Note: the PDK is modified. The flow below ran on ASAP7 with modified .lib files, in which the cells' delays, pin capacitances and power were randomly rescaled. The results are therefore not those of the original ASAP7. The other PDK files (.lef, .gds, wire RC) are unchanged.

$ cat config.mk
export PLATFORM = asap7
export DESIGN_NAME = output_7seg_scan
export DESIGN_NICKNAME = d
export VERILOG_FILES = /design/src/rtl/output_7seg_scan.sv
export SDC_FILE = /design/constraint.sdc
export NUM_CORES = 1
export LEC_CHECK = 0
export ABC_CLOCK_PERIOD_IN_PS = 221
export BC_NLDM_LIB_FILES = /design/modified/asap7sc7p5t_AO_RVT_FF_nldm_211120.lib /design/modified/asap7sc7p5t_INVBUF_RVT_FF_nldm_220122.lib /design/modified/asap7sc7p5t_OA_RVT_FF_nldm_211120.lib /design/modified/asap7sc7p5t_SIMPLE_RVT_FF_nldm_211120.lib /design/modified/asap7sc7p5t_SEQ_RVT_FF_nldm_220123.lib
export BUFFER_PORTS_ARGS = -buffer_cell BUFx2_ASAP7_75t_R
export CORE_ASPECT_RATIO = 0.75
export CORE_MARGIN = 1
export CORE_UTILIZATION = 30
export CORNER = BC
export CTS_CLUSTER_DIAMETER = 20
export DETAILED_ROUTE_END_ITERATION = 10
export RECOVER_POWER = 50
export SETUP_SLACK_MARGIN = 2.0
export SLEW_MARGIN = 30
export SYNTH_ARGS = -nofsm -noshare
export SYNTH_HDL_FRONTEND = slang
export SYNTH_SLANG_ARGS = --single-unit
$ cat constraint.sdc
# times in ps, capacitances in fF
create_clock -name clock -period 221 [get_ports clock]
set_input_delay 44.2 -clock clock [delete_from_list [all_inputs] [get_ports clock]]
set_output_delay 44.2 -clock clock [all_outputs]
set_load 5 [all_outputs]
$ cat src/rtl/output_7seg_scan.sv
// output_7seg_scan: time-multiplexed seven-segment driver with a
// double-buffered display value, a ghost-guard slot per digit, leading-zero
// blanking and a whole-display blink.
module output_7seg_scan #(
  parameter int DIGITS         = 4,
  parameter int PRESCALE       = 1000,
  parameter int BLINK_FRAMES   = 64,
  parameter bit SEG_ACTIVE_LOW = 1'b1,
  parameter bit DIG_ACTIVE_LOW = 1'b1
) (
  input  logic                  clock,
  input  logic                  reset_n,
  input  logic [4*DIGITS-1:0]   value,
  input  logic [DIGITS-1:0]     dp,
  input  logic                  load,
  input  logic                  enable,
  input  logic                  blank_lz,
  input  logic                  blink_en,
  output logic [6:0]            segments,
  output logic                  dp_out,
  output logic [DIGITS-1:0]     digit_sel,
  output logic                  frame_done
);

  localparam int PW = $clog2(PRESCALE);
  localparam int IW = (DIGITS > 1) ? $clog2(DIGITS) : 1;
  localparam int BW = (BLINK_FRAMES > 1) ? $clog2(BLINK_FRAMES) : 1;

  localparam logic [PW-1:0]     PRESC_LAST = PW'(PRESCALE - 1);
  localparam logic [IW-1:0]     IDX_LAST   = IW'(DIGITS - 1);
  localparam logic [BW-1:0]     BLINK_LAST = BW'(BLINK_FRAMES - 1);
  localparam logic [6:0]        SEG_OFF    = SEG_ACTIVE_LOW ? 7'h7F : 7'h00;
  localparam logic              DP_OFF     = SEG_ACTIVE_LOW;
  localparam logic [DIGITS-1:0] DIG_OFF    = DIG_ACTIVE_LOW ? '1 : '0;

  logic [4*DIGITS-1:0] shadow_val;
  logic [DIGITS-1:0]   shadow_dp;
  logic [4*DIGITS-1:0] active_val;
  logic [DIGITS-1:0]   active_dp;
  logic                pending;
  logic [PW-1:0]       presc;
  logic [IW-1:0]       idx;
  logic [BW-1:0]       blink_cnt;
  logic                blink_phase;

  logic                last_slot;
  logic                last_digit;
  logic                boundary;
  logic                transfer_ok;
  logic                dark;
  logic [3:0]          cur_nib;
  logic                cur_dp;
  logic                cur_blank;
  logic [DIGITS-1:0]   lz_blank;
  logic                upper_zero;
  logic [DIGITS-1:0]   onehot;

  // Full hexadecimal glyph table, bit0 = a ... bit6 = g, lit = 1.
  function automatic logic [6:0] decode(input logic [3:0] n);
    case (n)
      4'h0: decode = 7'h3F;
      4'h1: decode = 7'h06;
      4'h2: decode = 7'h5B;
      4'h3: decode = 7'h4F;
      4'h4: decode = 7'h66;
      4'h5: decode = 7'h6D;
      4'h6: decode = 7'h7D;
      4'h7: decode = 7'h07;
      4'h8: decode = 7'h7F;
      4'h9: decode = 7'h6F;
      4'hA: decode = 7'h77;
      4'hB: decode = 7'h7C;
      4'hC: decode = 7'h39;
      4'hD: decode = 7'h5E;
      4'hE: decode = 7'h79;
      default: decode = 7'h71;
    endcase
  endfunction

  assign last_slot   = (presc == PRESC_LAST);
  assign last_digit  = (idx == IDX_LAST);
  assign boundary    = enable && last_slot && last_digit;
  assign transfer_ok = boundary || !enable;
  assign dark        = blink_en && !blink_phase;
  assign onehot      = DIGITS'(1) << idx;

  // Select the digit being scanned and work out leading-zero blanking from the top digit down.
  always_comb begin
    cur_nib    = 4'h0;
    cur_dp     = 1'b0;
    cur_blank  = 1'b0;
    lz_blank   = '0;
    upper_zero = 1'b1;
    for (int k = DIGITS - 1; k >= 0; k--) begin
      upper_zero  = upper_zero && (active_val[4*k +: 4] == 4'h0);
      lz_blank[k] = blank_lz && upper_zero && (k != 0);
    end
    for (int k = 0; k < DIGITS; k++) begin
      if (IW'(k) == idx) begin
        cur_nib   = active_val[4*k +: 4];
        cur_dp    = active_dp[k];
        cur_blank = lz_blank[k];
      end
    end
  end

  // Double buffer: loads land in shadow and move to active only at a frame boundary or while parked.
  always_ff @(posedge clock) begin
    if (!reset_n) begin
      shadow_val <= '0;
      shadow_dp  <= '0;
      active_val <= '0;
      active_dp  <= '0;
      pending    <= 1'b0;
    end else if (load) begin
      shadow_val <= value;
      shadow_dp  <= dp;
      if (transfer_ok) begin
        active_val <= value;
        active_dp  <= dp;
        pending    <= 1'b0;
      end else begin
        pending    <= 1'b1;
      end
    end else if (pending && transfer_ok) begin
      active_val <= shadow_val;
      active_dp  <= shadow_dp;
      pending    <= 1'b0;
    end
  end

  // Slot prescaler, digit index and per-frame blink counter; all parked at zero while disabled.
  always_ff @(posedge clock) begin
    if (!reset_n) begin
      presc       <= '0;
      idx         <= '0;
      blink_cnt   <= '0;
      blink_phase <= 1'b1;
    end else if (!enable) begin
      presc       <= '0;
      idx         <= '0;
      blink_cnt   <= '0;
    end else if (last_slot) begin
      presc <= '0;
      if (last_digit) begin
        idx <= '0;
        if (blink_cnt == BLINK_LAST) begin
          blink_cnt   <= '0;
          blink_phase <= ~blink_phase;
        end else begin
          blink_cnt <= blink_cnt + BW'(1);
        end
      end else begin
        idx <= idx + IW'(1);
      end
    end else begin
      presc <= presc + PW'(1);
    end
  end

  // Registered pin drivers; the first cycle of each slot keeps every digit off to hide ghosting.
  always_ff @(posedge clock) begin
    if (!reset_n) begin
      segments   <= SEG_OFF;
      dp_out     <= DP_OFF;
      digit_sel  <= DIG_OFF;
      frame_done <= 1'b0;
    end else begin
      frame_done <= boundary;
      if (!enable || dark) begin
        segments  <= SEG_OFF;
        dp_out    <= DP_OFF;
        digit_sel <= DIG_OFF;
      end else begin
        if (cur_blank) segments <= SEG_OFF;
        else           segments <= SEG_ACTIVE_LOW ? ~decode(cur_nib) : decode(cur_nib);
        dp_out <= SEG_ACTIVE_LOW ? ~cur_dp : cur_dp;
        if (presc == '0) digit_sel <= DIG_OFF;
        else             digit_sel <= DIG_ACTIVE_LOW ? ~onehot : onehot;
      end
    end
  end

endmodule
$ cat asap7_excerpts/config.mk
# From asap7/config.mk (excerpt)
# The design's config.mk overrides what is set with ?=.
export DONT_USE_CELLS          = *x1p*_ASAP7* *xp*_ASAP7*
export DONT_USE_CELLS          += SDF* ICG*
export IO_PLACER_H             ?= M4
export IO_PLACER_V             ?= M5
export MIN_ROUTING_LAYER       ?= M2
export MIN_CLK_ROUTING_LAYER   ?= M4
export MAX_ROUTING_LAYER       ?= M7
$ cat asap7_excerpts/tech.lef
# From asap7/lef/asap7_tech_1x_201209.lef (excerpt)
LAYER M2
  TYPE ROUTING ;
  DIRECTION HORIZONTAL ;
  WIDTH 0.018 ;
  PITCH 0.045 0.036 ;
END M2
LAYER M3
  TYPE ROUTING ;
  DIRECTION VERTICAL ;
  PITCH 0.036 ;
  WIDTH 0.018 ;
END M3
LAYER M4
  TYPE ROUTING ;
  DIRECTION HORIZONTAL ;
  PITCH 0.048 ;
  WIDTH 0.024 ;
END M4
LAYER M5
  TYPE ROUTING ;
  DIRECTION VERTICAL ;
  PITCH 0.048 ;
  WIDTH 0.024 ;
END M5
LAYER M6
  TYPE ROUTING ;
  DIRECTION HORIZONTAL ;
  PITCH 0.064 ;
  WIDTH 0.032 ;
END M6
LAYER M7
  TYPE ROUTING ;
  DIRECTION VERTICAL ;
  PITCH 0.064 ;
  WIDTH 0.032 ;
  TYPE ROUTING ;
  DIRECTION VERTICAL ;
END M7
# From asap7/lef/asap7sc7p5t_28_R_1x_220121a.lef (excerpt)
SITE asap7sc7p5t
  CLASS CORE ;
  SIZE 0.054 BY 0.270 ;
END asap7sc7p5t
$ cat asap7_excerpts/setRC.tcl
# From asap7/setRC.tcl (excerpt)
# kohm/um and fF/um, for estimates until the routed wires are extracted.
set_layer_rc -layer M2 -resistance 4.62311E-02 -capacitance 1.84542E-01
set_layer_rc -layer M3 -resistance 3.63251E-02 -capacitance 1.53955E-01
set_layer_rc -layer M4 -resistance 2.03083E-02 -capacitance 1.89434E-01
set_layer_rc -layer M5 -resistance 1.93005E-02 -capacitance 1.71593E-01
set_layer_rc -layer M6 -resistance 1.18619E-02 -capacitance 1.76146E-01
set_layer_rc -layer M7 -resistance 1.25311E-02 -capacitance 1.47030E-01
set_wire_rc -signal -resistance 3.23151E-02 -capacitance 1.73323E-01
set_wire_rc -clock -resistance 5.13971E-02 -capacitance 1.44549E-01
$ cat asap7_excerpts/modified/cells.lib
/* Modified .lib (not the original ASAP7 values) */
/* An excerpt, not the whole library; the values are the modified ones that the flow read. Cells:
   for some kinds of gate, the type with the most total area after synthesis of run 1. Some cells of
   the worst setup path after layout of run 1 are included. Some of that path's arcs have their
   delay table, with only the index points near the path's slews and loads. The other tables are
   samples, cut to their first index points. Units and nominal conditions, the same in each file,
   are given once. Other cells, attributes and tables are omitted. */
/* /design/modified/asap7sc7p5t_AO_RVT_FF_nldm_211120.lib (modified) */
library (asap7sc7p5t_AO_RVT_FF_nldm_211120) {
  delay_model : table_lookup;
  capacitive_load_unit (1,ff);
  leakage_power_unit : "1pW";
  time_unit : "1ps";
  voltage_unit : "1V";
  nom_voltage : 0.77;
  lu_table_template (delay_template_7x7_x1) {
    variable_1 : input_net_transition;
    variable_2 : total_output_net_capacitance;
  }
  cell (AO211x2_ASAP7_75t_R) {
    area : 0.23328;
    leakage_power () {
      value : 235.751;
    }
    pin (Y) {
      direction : output;
      function : "(A1 * A2) + (B) + (C)";
      max_capacitance : 92.16;
      timing () {
        related_pin : "A1";
        timing_sense : positive_unate;
        timing_type : combinational;
        cell_rise (delay_template_7x7_x1) {
          index_1 ("5, 10, 20");
          index_2 ("1.44, 2.88");
          values ( \
            "18.1846, 20.5705", \
            "19.3198, 21.7175", \
            "21.9407, 24.3118" \
          );
        }
      }
    }
    pin (A1) {
      direction : input;
      capacitance : 0.859174;
    }
    pin (A2) {
      direction : input;
      capacitance : 0.814148;
    }
    pin (B) {
      direction : input;
      capacitance : 0.777254;
    }
    pin (C) {
      direction : input;
      capacitance : 0.811896;
    }
  }
}
/* /design/modified/asap7sc7p5t_INVBUF_RVT_FF_nldm_220122.lib (modified) */
library (asap7sc7p5t_INVBUF_RVT_FF_nldm_211120) {
  lu_table_template (delay_template_7x7_x1) {
    variable_1 : input_net_transition;
    variable_2 : total_output_net_capacitance;
  }
  cell (BUFx2_ASAP7_75t_R) {
    area : 0.0729;
    leakage_power () {
      value : 126.119;
    }
    pin (Y) {
      direction : output;
      function : "A";
      max_capacitance : 92.16;
      timing () {
        related_pin : "A";
        timing_sense : positive_unate;
        timing_type : combinational;
        cell_rise (delay_template_7x7_x1) {
          index_1 ("5, 10");
          index_2 ("1.44, 2.88");
          values ( \
            "9.11143, 10.7535", \
            "10.2062, 11.8441" \
          );
        }
      }
    }
    pin (A) {
      direction : input;
      capacitance : 0.600124;
    }
  }
  cell (INVx1_ASAP7_75t_R) {
    area : 0.04374;
    leakage_power () {
      value : 75.0173;
    }
    pin (Y) {
      direction : output;
      function : "!A";
      max_capacitance : 46.08;
      timing () {
        related_pin : "A";
        timing_sense : negative_unate;
        timing_type : combinational;
        cell_rise (delay_template_7x7_x1) {
          index_1 ("5, 10");
          index_2 ("0.72, 1.44");
          values ( \
            "3.39772, 4.68966", \
            "4.36463, 5.78979" \
          );
        }
      }
    }
    pin (A) {
      direction : input;
      capacitance : 0.663205;
    }
  }
}
/* /design/modified/asap7sc7p5t_OA_RVT_FF_nldm_211120.lib (modified) */
library (asap7sc7p5t_OA_RVT_FF_nldm_211120) {
  lu_table_template (delay_template_7x7_x1) {
    variable_1 : input_net_transition;
    variable_2 : total_output_net_capacitance;
  }
  power_lut_template (power_template_7x7_x1) {
    variable_1 : input_transition_time;
    variable_2 : total_output_net_capacitance;
  }
  cell (OA211x2_ASAP7_75t_R) {
    area : 0.11664;
    leakage_power () {
      value : 201.062;
    }
    pin (Y) {
      direction : output;
      function : "(A1 * B * C) + (A2 * B * C)";
      max_capacitance : 92.16;
      internal_power () {
        related_pin : "C";
        when : "(!A1 * A2 * B)";
        rise_power (power_template_7x7_x1) {
          index_1 ("5, 10");
          index_2 ("1.44, 2.88");
          values ( \
            "0.208009, 0.213447", \
            "0.20608, 0.211334" \
          );
        }
      }
    }
    pin (A1) {
      direction : input;
      capacitance : 0.530343;
    }
    pin (A2) {
      direction : input;
      capacitance : 0.559011;
    }
    pin (B) {
      direction : input;
      capacitance : 0.428277;
    }
    pin (C) {
      direction : input;
      capacitance : 0.438316;
    }
  }
  cell (OA21x2_ASAP7_75t_R) {
    area : 0.10206;
    pin (Y) {
      direction : output;
      function : "(A1 * B) + (A2 * B)";
      max_capacitance : 92.16;
      timing () {
        related_pin : "A2";
        timing_sense : positive_unate;
        timing_type : combinational;
        cell_fall (delay_template_7x7_x1) {
          index_1 ("20, 40");
          index_2 ("11.52, 23.04, 46.08");
          values ( \
            "24.1935, 33.5902, 52.0971", \
            "27.648, 37.0482, 55.5252" \
          );
        }
      }
    }
    pin (A1) {
      direction : input;
      capacitance : 0.60599;
    }
    pin (A2) {
      direction : input;
      capacitance : 0.63552;
    }
    pin (B) {
      direction : input;
      capacitance : 0.623595;
    }
  }
}
/* /design/modified/asap7sc7p5t_SIMPLE_RVT_FF_nldm_211120.lib (modified) */
library (asap7sc7p5t_SIMPLE_RVT_FF_nldm_250407) {
  lu_table_template (delay_template_7x7) {
    variable_1 : input_net_transition;
    variable_2 : total_output_net_capacitance;
  }
  power_lut_template (power_template_7x7) {
    variable_1 : input_transition_time;
    variable_2 : total_output_net_capacitance;
  }
  cell (AND2x2_ASAP7_75t_R) {
    area : 0.08748;
    cell_leakage_power : 186.435;
    leakage_power () {
      value : 186.435;
    }
    pin (Y) {
      direction : output;
      function : "(A * B)";
      max_capacitance : 92.16;
      timing () {
        related_pin : "A";
        timing_sense : positive_unate;
        timing_type : combinational;
        cell_rise (delay_template_7x7) {
          index_1 ("5, 10");
          index_2 ("1.44, 2.88");
          values ( \
            "11.288, 13.2209", \
            "12.0415, 13.9725" \
          );
        }
      }
      internal_power () {
        related_pin : "B";
        rise_power (power_template_7x7) {
          index_1 ("5, 10");
          index_2 ("1.44, 2.88");
          values ( \
            "0.664095, 0.686272", \
            "0.654053, 0.673438" \
          );
        }
      }
    }
    pin (A) {
      direction : input;
      capacitance : 0.548561;
    }
    pin (B) {
      direction : input;
      capacitance : 0.559701;
    }
  }
  cell (MAJx2_ASAP7_75t_R) {
    area : 0.13122;
    cell_leakage_power : 287.271;
    leakage_power () {
      value : 287.271;
    }
    pin (Y) {
      direction : output;
      function : "(A * B) + (A * C) + (B * C)";
      max_capacitance : 92.16;
      timing () {
        related_pin : "A";
        timing_sense : positive_unate;
        timing_type : combinational;
        cell_rise (delay_template_7x7) {
          index_1 ("5, 10");
          index_2 ("1.44, 2.88");
          values ( \
            "10.5499, 12.1821", \
            "11.4668, 13.0964" \
          );
        }
      }
    }
    pin (A) {
      direction : input;
      capacitance : 0.765703;
    }
    pin (B) {
      direction : input;
      capacitance : 1.45081;
    }
    pin (C) {
      direction : input;
      capacitance : 1.24939;
    }
  }
  cell (NAND2x1_ASAP7_75t_R) {
    area : 0.08748;
    cell_leakage_power : 90.5483;
    leakage_power () {
      value : 90.5483;
    }
    pin (Y) {
      direction : output;
      function : "(!A) + (!B)";
      max_capacitance : 46.08;
      timing () {
        related_pin : "A";
        timing_sense : negative_unate;
        timing_type : combinational;
        cell_rise (delay_template_7x7) {
          index_1 ("5, 10, 20");
          index_2 ("0.72, 1.44, 2.88");
          values ( \
            "4.88561, 6.14704, 8.59906", \
            "5.91821, 7.18717, 9.65588", \
            "7.74541, 9.25527, 11.8213" \
          );
        }
      }
    }
    pin (A) {
      direction : input;
      capacitance : 0.841604;
    }
    pin (B) {
      direction : input;
      capacitance : 0.842829;
    }
  }
  cell (NOR2x1_ASAP7_75t_R) {
    area : 0.08748;
    cell_leakage_power : 66.057;
    leakage_power () {
      value : 66.057;
    }
    pin (Y) {
      direction : output;
      function : "(!A * !B)";
      max_capacitance : 46.08;
      timing () {
        related_pin : "B";
        timing_sense : negative_unate;
        timing_type : combinational;
        cell_rise (delay_template_7x7) {
          index_1 ("40, 80, 160");
          index_2 ("11.52, 23.04");
          values ( \
            "24.3626, 40.2491", \
            "31.0708, 47.3115", \
            "40.5953, 60.7073" \
          );
        }
      }
    }
    pin (A) {
      direction : input;
      capacitance : 1.07855;
    }
    pin (B) {
      direction : input;
      capacitance : 1.09315;
    }
  }
  cell (OR3x1_ASAP7_75t_R) {
    area : 0.08748;
    cell_leakage_power : 192.938;
    leakage_power () {
      value : 192.938;
    }
    pin (Y) {
      direction : output;
      function : "(A) + (B) + (C)";
      max_capacitance : 46.08;
      timing () {
        related_pin : "A";
        timing_sense : positive_unate;
        timing_type : combinational;
        cell_fall (delay_template_7x7) {
          index_1 ("20, 40");
          index_2 ("5.76, 11.52");
          values ( \
            "21.4081, 29.4776", \
            "24.2403, 32.3548" \
          );
        }
      }
    }
    pin (A) {
      direction : input;
      capacitance : 0.719065;
    }
    pin (B) {
      direction : input;
      capacitance : 0.674506;
    }
    pin (C) {
      direction : input;
      capacitance : 0.710895;
    }
  }
  cell (OR5x1_ASAP7_75t_R) {
    area : 0.11664;
    pin (Y) {
      direction : output;
      function : "(A) + (B) + (C) + (D) + (E)";
      max_capacitance : 46.08;
      timing () {
        related_pin : "D";
        timing_sense : positive_unate;
        timing_type : combinational;
        cell_fall (delay_template_7x7) {
          index_1 ("20, 40");
          index_2 ("5.76, 11.52, 23.04");
          values ( \
            "29.7506, 38.4385, 54.546", \
            "31.4351, 40.1344, 56.2495" \
          );
        }
      }
    }
    pin (A) {
      direction : input;
      capacitance : 0.624074;
    }
    pin (B) {
      direction : input;
      capacitance : 0.574726;
    }
    pin (C) {
      direction : input;
      capacitance : 0.572521;
    }
    pin (D) {
      direction : input;
      capacitance : 0.572968;
    }
    pin (E) {
      direction : input;
      capacitance : 0.617814;
    }
  }
  cell (XOR2x2_ASAP7_75t_R) {
    area : 0.16038;
    cell_leakage_power : 263.392;
    leakage_power () {
      value : 263.392;
    }
    pin (Y) {
      direction : output;
      function : "(A * !B) + (!A * B)";
      max_capacitance : 92.16;
      timing () {
        related_pin : "A";
        timing_sense : non_unate;
        timing_type : combinational;
        cell_rise (delay_template_7x7) {
          index_1 ("5, 10");
          index_2 ("1.44, 2.88");
          values ( \
            "17.6032, 19.5733", \
            "18.7214, 20.6946" \
          );
        }
      }
    }
    pin (A) {
      direction : input;
      capacitance : 1.0257;
    }
    pin (B) {
      direction : input;
      capacitance : 1.11419;
    }
  }
}
/* /design/modified/asap7sc7p5t_SEQ_RVT_FF_nldm_220123.lib (modified) */
library (asap7sc7p5t_SEQ_RVT_FF_nldm_220123) {
  lu_table_template (delay_template_7x7) {
    variable_1 : input_net_transition;
    variable_2 : total_output_net_capacitance;
  }
  power_lut_template (passive_power_template_7x1) {
    variable_1 : input_transition_time;
  }
  cell (DFFHQNx1_ASAP7_75t_R) {
    area : 0.2916;
    leakage_power () {
      value : 220.019;
    }
    pin (QN) {
      direction : output;
      function : "IQN";
      max_capacitance : 46.08;
      timing () {
        related_pin : "CLK";
        timing_sense : non_unate;
        timing_type : rising_edge;
        cell_fall (delay_template_7x7) {
          index_1 ("10, 20");
          index_2 ("2.88, 5.76, 11.52");
          values ( \
            "26.7189, 32.2115, 41.3645", \
            "28.399, 33.8934, 43.0652" \
          );
        }
      }
    }
    pin (CLK) {
      direction : input;
      capacitance : 0.50635;
      internal_power () {
        when : "(!D * !QN)";
        fall_power (passive_power_template_7x1) {
          index_1 ("5, 10");
          values ( \
            "0.540154, 0.535794" \
          );
        }
      }
    }
    pin (D) {
      direction : input;
      capacitance : 0.602709;
    }
    ff (IQN,IQNN) {
      clocked_on : "CLK";
      next_state : "!D";
    }
  }
}
The following results are with the modified .lib, not the original.
==> Use of the excerpt's cells after synthesis of run 1 <==
{ "synth_cells_by_type": {"columns": ["cell_type", "count", "area_um2"], "rows": [
  ["DFFHQNx1", 73, 21.287],
  ["AND2x2", 37, 3.237],
  ["OA211x2", 26, 3.033],
  ["NAND2x1", 34, 2.974],
  ["OR3x1", 28, 2.449],
  ["OA21x2", 22, 2.245],
  ["INVx1", 43, 1.881],
  ["AO211x2", 6, 1.400],
  ["BUFx2", 16, 1.166],
  ["XOR2x2", 5, 0.802],
  ["NOR2x1", 6, 0.525],
  ["OR5x1", 3, 0.350],
  ["MAJx2", 1, 0.131],
  ["types not in the excerpt (25)", 77, 8.952],
  ["all cells", 377, 50.432]
]} }

==> Worst setup path after layout of run 1, arc by arc <==
Extracted parasitics: loads include the wires, and delays are computed at the effective capacitance, not at the whole load.
{ "layout_launch": {"path_type": "reg-to-reg", "launch_clock_arrival_ps": 32.0} }
{ "layout_arcs": {"columns": ["cell_type", "arc", "edge_in_out", "wire_delay_in_ps", "input_transition_ps", "fanout", "load_fF", "cell_delay_ps", "t_out_ps"], "rows": [
  ["DFFHQNx1", "CLK to QN", "rise to fall", 0.0, 11.6, 5, 4.83, 30.5, 62.5],
  ["OR3x1", "A to Y", "fall to fall", 0.3, 22.3, 7, 6.17, 21.8, 84.6],
  ["OR5x1", "D to Y", "fall to fall", 0.7, 21.9, 8, 7.55, 31.7, 117.1],
  ["OA21x2", "A2 to Y", "fall to fall", 0.9, 29.0, 21, 17.30, 26.5, 144.5],
  ["NOR2x1", "B to Y", "fall to rise", 6.4, 41.3, 20, 13.56, 26.6, 177.5],
  ["OA211x2", "A2 to Y", "rise to rise", 2.2, 48.1, 1, 0.77, 18.5, 198.3]
]} }
{ "layout_capture": {"arrival_time_ps": 198.4, "required_time_ps": 248.5, "path_slack_ps": 50.1} }

The following results are with the modified .lib, not the original.
==> results of run 1 <==
worst min-delay path by stage:
stage / start / to / cells past startpoint
floorplan: presc[8] / presc[8] / 2
detailed placement: presc[8] / presc[8] / 2
global route: enable / presc[0] / 2
finish: enable / presc[0] / 2
global placement: presc[8] / presc[8] / 2
CTS: enable / presc[0] / 2
state kept, by name (all words and copies together) (netlist names):
register,count
idx,2
shadow_val,16
shadow_dp,4
pending,1
blink_phase,1
frame_done,1
digit_sel,4
presc,10
blink_cnt,6
dp_out,1
active_val,16
segments,7
active_dp,4
routing by layer:
layer  vias up  part of all wire
M2        1731              0.47
M6           0                 0
M3         133              0.42
M5           0             0.027
M7           -                 0
M4          30             0.083
M1        1348                 -
critical path: stages, from the launching register on:
cell and delay (ps):
DFFHQNx1 31, OR3x1 22, OR5x1 32, OA21x2 27, NOR2x1 27, OA211x2 19
power breakdown:
group          total (mW)  internal [mW]  switching [mW]
registers           0.405          0.390          0.0141
logic               0.149         0.0789          0.0698
clock network       0.393          0.226           0.167
total               0.946          0.695           0.251
cells in the final DEF, fill, tap and decap left out, types with 6 or more instances in the layout:
| cell | count |
|---|---|
| AND2x2 | 37 |
| AND3x1 | 19 |
| AND4x1 | 6 |
| AO211x2 | 6 |
| AO21x1 | 7 |
| BUFx2 | 42 |
| BUFx4 | 9 |
| DFFHQNx1 | 73 |
| INVx1 | 43 |
| NAND2x1 | 34 |
| NOR2x1 | 6 |
| OA211x2 | 26 |
| OA21x2 | 22 |
| OR3x1 | 29 |
cell type report:
type | instances | area (um^2) | share of cell area
clock buffers | 15 | 1.76 | 0.0317
clock inverters | 1 | 0.0875 | 0.00157
inverters | 43 | 1.88 | 0.0338
multi-input cells | 238 | 25.2 | 0.453
flip-flops and latches | 73 | 21.3 | 0.382
well taps | 82 | 2.39 | 0.0429
repair buffers | 42 | 3.09 | 0.0555
per-stage QoR:
step / cells / utilization / hold WS [ps] / power, mW / worst slack [ps]
4_1_cts: 494 / 0.338 / 24.1 / 0.953 / 54.5
3_3_place_gp: 478 / 0.327 / 29.2 / 0.564 / 54.2
2_1_floorplan: 377 / - / 28.3 / 0.543 / 83.2
5_1_grt: 494 / 0.338 / 24.2 / 0.977 / 43.9
6_report: 494 / 0.338 / 25.5 / 0.946 / 50.1
3_5_place_dp: 478 / 0.327 / 29.4 / 0.565 / 52.2
kinds of logic (layout without fill, tap and decap cells):
family | after synthesis | in the layout | synth area share
compound gates | 80 | 80 | 0.204
xor+xnor | 7 | 7 | 0.0223
fa+ha+maj | 1 | 1 | 0.00260
buf+inv | 66 | 101 | 0.0775
flops | 73 | 73 | 0.422
simple gates | 150 | 150 | 0.272
==> metrics.txt, run 1 <==
Setup crit end kind=flop; top post-synthesis cells by count=73 x DFFHQNx1, 43 x INVx1, 37 x AND2x2; core area=165 um^2; final layout net count=433; worst-path fanout max=21; die span in y=13.2 um; ys async rst share=0; M2 usage=0.121; FF+latch count, synth=73; Worst Max-Slew Pin Slew=79.1 ps; postcts setup bufs=0; post-synthesis sequential area ratio=0.422; final slew viol count=0; largest net degree at the start of global routing=43; post-cts resize count=0; Antenna Cells=0; die area=224 um^2; worst reg-to-reg path cell count=5; M4 wire length=70 um; via count=3,242; final instance area=55.7 um^2; # rows=41; H-tree levels=3; GR Layer Usage M3=0.0799; RSZ-0062 raised after global routing=false; initial core utilization=0.306; Area growth, synth to finish=10.5%; max_slew headroom=0.753; hpwl dp=635 um; PwrDens=17,000 mW/mm^2; die width=17.0 um; routed wl M3=352 um; Post-Synthesis Cells=377; distinct cell type count after synthesis=38; deepest clock path buffer count=2; initial DRC count=67; post-route ant nets=0; Max IR drop VDD=0.00414 V; final WL=847 um; Max Freq=5850 MHz; CP Launch Point=presc[0]; DRC Markers=0; status=completed; Syn Area/Cell=0.134 um^2; vias per cell=6.56; Most used DFF post-synth=DFFHQNx1; I/O pins=39; synth top area cells=DFFHQNx1 42%, AND2x2 6.4%, OA211x2 6.0%; Avg WL per Cell=1.71 um; MaxCap Viol Count=0; Area after DPL=53.9 um^2; synthesized area=50.4 um^2; Num CTS Buffers=9; count leader, synth=DFFHQNx1; Congestion Overflow GR=0; syn nets=403; Hold Crit Class=input pin to flop; Final setup viols=0; Static Leakage=60.8 nW; Layout Skew=2.13 ps; CTS tree=built; GRT Util Overall=0.0481; R2R setup slack=50 ps; fraction of layout instances using a drive strength above 1=0.417; critical path class=flop to flop; Warnings, synthesis=1; worst-skew pair later-pin latency=33 ps; wl on M2=401 um; CP Launch Type=flop; Buffers on Ports=38; crit path time final=171 ps; vias in the first global route=3,023; Yosys top cell area share=0.422; Critical Path RT=248 ps; GRT M4 Usage=0.0240; Worst EP arrival=198 ps; Fill cells=757; Critical R2R Launch=presc[0]; global placement routability congestion=0.547; drt pass-1 iters=4; first-pass GRT wire length=1410 um; Sink Count=73; Reg clk slew, reported paths=12 ps; clk root buf=BUFx4; Reg-to-Reg End=active_val[5]; post-synth top area cell=DFFHQNx1; Most Crowded Layer GR=M2; Fin. Hold Viols=0; Post-Route Setup TNS=0 ps; part of the cycle the worst path needs=0.773; hold buffers post-CTS=0; CP endpoint=active_val[5]
No activity file was read; power rests on OpenSTA's default activity.
==> inputs of run 2 (changes only) <==
Settings changed: ABC_CLOCK_PERIOD_IN_PS 221 to 165.
Clock period 221 ps to 165 ps, I/O delays scaled along.
The following results are with the modified .lib, not the original.
==> run 2 against run 1 <==
Compared with the run above:
- via count rose by 0.59%
- global-route usage barely moved
- register-to-register slack got worse by 41 ps
- die area did not move
- final area rose by 1.1%
- cell count rose by 1.0%
- critical path depth did not move
- non-clock buffer count rose by 7
- count of clock-buffer cells in the layout fell by 2
- critical path type unchanged
- highest routed layer unchanged
==> metrics.txt, run 2 (same netlist as run 1, synthesis figures left out) <==
status=completed; die span in y=13.2 um (unchanged); DRC Markers=0 (unchanged); CP max-delay cell=DFFHQNx1; Antenna Cells=0 (unchanged); Avg WL per Cell=1.74 um (+1.3%); register area=21.3 um^2 (unchanged); I/O pins=39 (unchanged); Worst EP arrival=183 ps (-15 ps); worst-path fanout max=20 (-4.8%); GRT M4 Usage=0.0238 (-0.000176); postcts setup bufs=0 (unchanged); Cell Chain, Critical Path=OR3x1, OR5x1, OA21x2, NOR2x1, OA211x2; Sink Count=73 (unchanged); initial core utilization=0.306 (unchanged); critical path class=flop to flop; post-route ant nets=0 (unchanged); Layout Skew=2.00 ps (-0.129 ps); # rows=41 (unchanged); worst-skew pair later-pin latency=33 ps (about the same); GR Layer Usage M3=0.0768 (-0.00308); Final setup viols=0 (unchanged); Num CTS Buffers=9 (unchanged); part of the cycle the worst path needs=0.944 (+0.171); worst reg-to-reg path cell count=5 (unchanged); routed wl M3=359 um (+2.0%); deepest clock path buffer count=2 (unchanged); GRT Util Overall=0.0486 (+0.000482); H-tree levels=3 (unchanged); wl on M2=420 um (+4.7%); Reg-to-Reg End=active_val[15]; Reg clk slew, reported paths=12 ps (about the same); RSZ-0062 raised after global routing=false; clk root buf=BUFx4; Max IR drop VDD=0.00595 V (+44%); Setup crit end kind=flop; fraction of layout instances using a drive strength above 1=0.424 (+0.00698); drt pass-1 iters=4 (unchanged); biggest regs=active_val x16, shadow_val x16, presc x10; WHS Endpoint=presc[0]; commonest non-fill, non-tap cell in the layout=DFFHQNx1; die width=17.0 um (unchanged); Design Power=1.28 mW (+35%); Congestion Overflow GR=0 (unchanged); Buffers on Ports=38 (unchanged); Fin. Hold Viols=0 (unchanged); MaxCap Viol Count=0 (unchanged); Fill cells=790 (+4.4%); slowest cell delay on critical path=29 ps (-3 ps); Most Crowded Layer GR=M2; largest net degree at the start of global routing=43 (unchanged); Area growth, synth to finish=11.7%; hold buffers post-CTS=0 (unchanged); R2R setup slack=9 ps (-41 ps); vias per cell=6.54 (-0.42%); hold path depth=2 (unchanged); vias in the first global route=2,926 (-3.2%); final WL=867 um (+2.4%); final slew viol count=0 (unchanged); M4 wire length=61 um (-13%); CTS tree=built; Worst Max-Slew Pin Slew=68.0 ps (-11.1 ps); crit path time final=156 ps (-15.0 ps); PwrDens=22,700 mW/mm^2 (+34%); worst hold start=enable; Hold Crit Class=input pin to flop; Critical R2R Launch=presc[1]; CP Launch Type=flop; first-pass GRT wire length=1400 um (-0.71%); global placement routability congestion=0.544 (-0.68%); M2 usage=0.126 (+0.00445); max_slew headroom=0.787 (+0.0347); CP top delay family=simple AND/OR/NAND/NOR gates; via count=3,261 (+0.59%); Critical Path RT=192 ps (-56 ps); commonest non-fill, non-tap cells in the layout=73 x DFFHQNx1, 44 x BUFx2, 43 x INVx1, 37 x AND2x2, 34 x NAND2x1; Max Freq=6420 MHz (+9.6%); Buf/Inv on CP=0 (unchanged); Static Leakage=62.1 nW (+2.1%); core area=165 um^2 (unchanged); post-cts resize count=0 (unchanged); initial DRC count=116 (+73%); hpwl dp=642 um (+1.1%); die area=224 um^2 (unchanged); Multi-input gate area=25.2 um^2 (unchanged); Post-Route Setup TNS=0 ps (unchanged); final layout net count=440 (+1.6%)
[run 2: cell count changes in the layout (fill, tap and decap cells not counted), sizes merged]
cell  previous run  this run
BUF             57        62
[run 2: area by class of cell]
cell class,count,area share
Clock inverter,1,0.00155
Multi-Input combinational cell,238,0.448
Sequential cell,73,0.378
Inverter,43,0.0334
Timing Repair Buffer,49,0.0670
Clock buffer,13,0.0300
Tap cell,82,0.0424
[run 2: worst max-delay path by stage]
| stage | depth (start not counted) | from | endpoint | slack (ps) |
|---|---|---|---|---|
| after CTS | 5 | presc[1] | active_val[15] | 14 |
| after floorplan | 6 | presc[0] | blink_cnt[4] | 27 |
| after global routing | 5 | presc[1] | active_val[15] | 3 |
| after detailed placement | 5 | presc[1] | active_val[10] | 12 |
| final | 5 | presc[1] | active_val[15] | 9 |
| after global placement | 5 | presc[1] | active_dp[3] | 13 |
[run 2: metal layers]
metal,part of all wire,vias up
M5,0.029,0
M6,0,0
M3,0.41,122
M1,-,1360
M4,0.070,28
M7,0,-
M2,0.48,1751
[run 2: metrics by stage]
step | util | instance area, um^2 | instances | worst slack, ps | hold WS (ps)
6_report | 0.341 | 56.3 | 499 | 9.16 | 13.4
4_1_cts | 0.342 | 56.4 | 499 | 13.8 | 12.4
3_5_place_dp | 0.331 | 54.6 | 485 | 12.0 | 29.3
3_3_place_gp | 0.331 | 54.6 | 485 | 13.0 | 29.2
2_1_floorplan | - | 50.4 | 377 | 27.2 | 28.3
5_1_grt | 0.341 | 56.3 | 499 | 3.03 | 12.4
[run 2: report_power, final]
group	internal (mW)	leakage [nW]	switching (mW)	total, mW
Clock	0.309	2.20	0.227	0.537
Sequential	0.523	16.7	0.0183	0.541
Combinational	0.108	43.2	0.0950	0.203
==> inputs of run 3 (changes only) <==
Settings changed: BUFFER_PORTS_ARGS -buffer_cell BUFx2_ASAP7_75t_R to -buffer_cell BUFx4_ASAP7_75t_R.
The following results are with the modified .lib, not the original.
==> run 3 against run 2 <==
Compared with the run above:
- cell count is the same
- final area rose by 1.9%
- setup slack improved by 2.6 ps
- first-iteration DRC count is 35% lower
- fmax grew 1.7%
- sequential share of layout area down 0.70 points
- highest routed layer unchanged
- routed wire length down 2.5%
- count of clock-buffer cells in the layout is the same
- die area did not move
- critical path depth is the same
- clock power grew 1%
==> metrics.txt, run 3 (same netlist as run 1, synthesis figures left out) <==
die width=17.0 um (unchanged); PwrDens=22,700 mW/mm^2 (-0.23%); Post-Route Setup TNS=0 ps (unchanged); routed wl M3=357 um (-0.56%); Fill cells=767 (-2.9%); part of the cycle the worst path needs=0.929 (-0.0156); MaxCap Viol Count=0 (unchanged); Worst EP arrival=180 ps (-3 ps); CTS tree=built; Hold Crit Class=input pin to flop; CP Launch Type=flop; Area after DPL=55.5 um^2 (+1.6%); Sink Count=73 (unchanged); Congestion Overflow GR=0 (unchanged); final WL=845 um (-2.5%); combinational share of power=0.166 (+0.007); CP top delay family=simple AND/OR/NAND/NOR gates; Reg clk slew, reported paths=13 ps (about the same); Layout Skew=2.96 ps (+0.953 ps); via count=3,238 (-0.71%); Buf/Inv on CP=0 (unchanged); post-route ant nets=0 (unchanged); core area=165 um^2 (unchanged); vias per cell=6.49 (-0.71%); first-pass GRT wire length=1370 um (-2.1%); Static Leakage=64.3 nW (+3.5%); Max IR drop VDD=0.00569 V (-4.5%); hpwl dp=636 um (-0.94%); fraction of layout instances using a drive strength above 1=0.424 (unchanged); critical path depth=5 (unchanged); RSZ-0062 raised after global routing=false; crit path time final=153 ps (-2.58 ps); Design Power=1.30 mW (+1.7%); final instance area=57.4 um^2 (+1.9%); global placement routability congestion=0.563 (+3.5%); # rows=41 (unchanged); Worst Max-Slew Pin Slew=69.7 ps (+1.64 ps); biggest regs=active_val x16, shadow_val x16, presc x10; Cell Chain, Critical Path=OR3x1, OR5x1, OA21x2, NOR2x1, OA211x2; sw frac=0.268 (+0.00192); Critical Path RT=192 ps (about the same); Buffers on Ports=38 (unchanged); Num CTS Buffers=9 (unchanged); H-tree levels=3 (unchanged); CP max-delay cell=OR5x1; Layout Cells excl Fill=499 (unchanged); hold path depth=2 (unchanged); clk root buf=BUFx4; die span in y=13.2 um (unchanged); Area growth, synth to finish=13.8%; hold buffers post-CTS=0 (unchanged); worst reg-to-reg path cell count=5 (unchanged); initial DRC count=75 (-35%); Int Pwr=954 uW (+1.4%); commonest non-fill, non-tap cells in the layout=73 x DFFHQNx1, 47 x BUFx4, 43 x INVx1, 37 x AND2x2, 34 x NAND2x1; final slew viol count=0 (unchanged); die area=224 um^2 (unchanged); max_slew headroom=0.782 (-0.00514); placed insts=483 (-0.41%); initial core utilization=0.306 (unchanged); Multi-input gate area=25.2 um^2 (unchanged); Avg WL per Cell=1.69 um (-2.5%); drt pass-1 iters=4 (unchanged); Clock Power Share=0.418 (about the same); Net Switching=349 uW (+2.4%); post-cts resize count=0 (unchanged); Seq pwr share=0.416 (-0.006); vias in the first global route=3,007 (+2.8%); Setup crit end kind=flop; critical path class=flop to flop; wl on M2=390 um (-7.1%); Antenna Cells=0 (unchanged); GRT Util Overall=0.0468 (-0.00182); Max Freq=6520 MHz (+1.7%); worst-skew pair later-pin latency=34 ps (about the same); Fin. Hold Viols=0 (unchanged); deepest clock path buffer count=2 (unchanged); register area=21.3 um^2 (unchanged); final layout net count=438 (-0.45%); dpl ws=14.9 ps (+2.86 ps); fin util=0.348 (+0.00645); postcts setup bufs=0 (unchanged); largest net degree at the start of global routing=43 (unchanged); Final setup viols=0 (unchanged); DRC Markers=0 (unchanged); I/O pins=39 (unchanged); worst-path fanout max=20 (unchanged); slowest cell delay on critical path=32 ps (+3 ps); final worst slack=11.7 ps (+2.58 ps); status=completed; M4 wire length=76 um (+25%); WHS=15.4 ps (+2.00 ps); commonest non-fill, non-tap cell in the layout=DFFHQNx1
run 3: cell count changes in the layout (fill, tap and decap cells not counted):
cell and delta:
BUFx4 +38, BUFx8 +3, BUFx12 -2, BUFx2 -42, BUFx6f -1, BUFx3 +2
INVx4 +1, INVx3 +1
run 3: power groups by stage:
stage	clock [mW]	sequential (mW)	combinational (mW)
final	0.544	0.541	0.217
after global routing	0.576	0.543	0.227
after CTS	0.555	0.542	0.218
after detailed placement	0	0.557	0.218
after global placement	0	0.556	0.216
after floorplan	0	0.553	0.175
run 3: layer usage:
metal / vias up / track usage / share of wire
M1: 1358 / - / -
M2: 1741 / 0.118 / 0.46
M3: 118 / 0.0783 / 0.42
M4: 21 / 0.0234 / 0.090
M5: 0 / 0.0123 / 0.024
M6: 0 / 0 / 0
M7: - / 0 / 0
run 3: worst paths after layout:
path,from,slack (ps),to
setup / recovery,presc[0],12,active_dp[3]
hold / removal,enable,15,presc[0]
setup reg to reg,presc[0],12,active_dp[3]
hold reg to reg,blink_cnt[0],30,blink_cnt[0]
run 3: area by class of cell:
cell class / instances / area share
clock buffer: 13 / 0.0292
clock inverter: 3 / 0.00432
inverter: 43 / 0.0328
multi-input combinational: 238 / 0.439
sequential: 73 / 0.371
tap: 82 / 0.0417
timing repair buffer: 47 / 0.0818
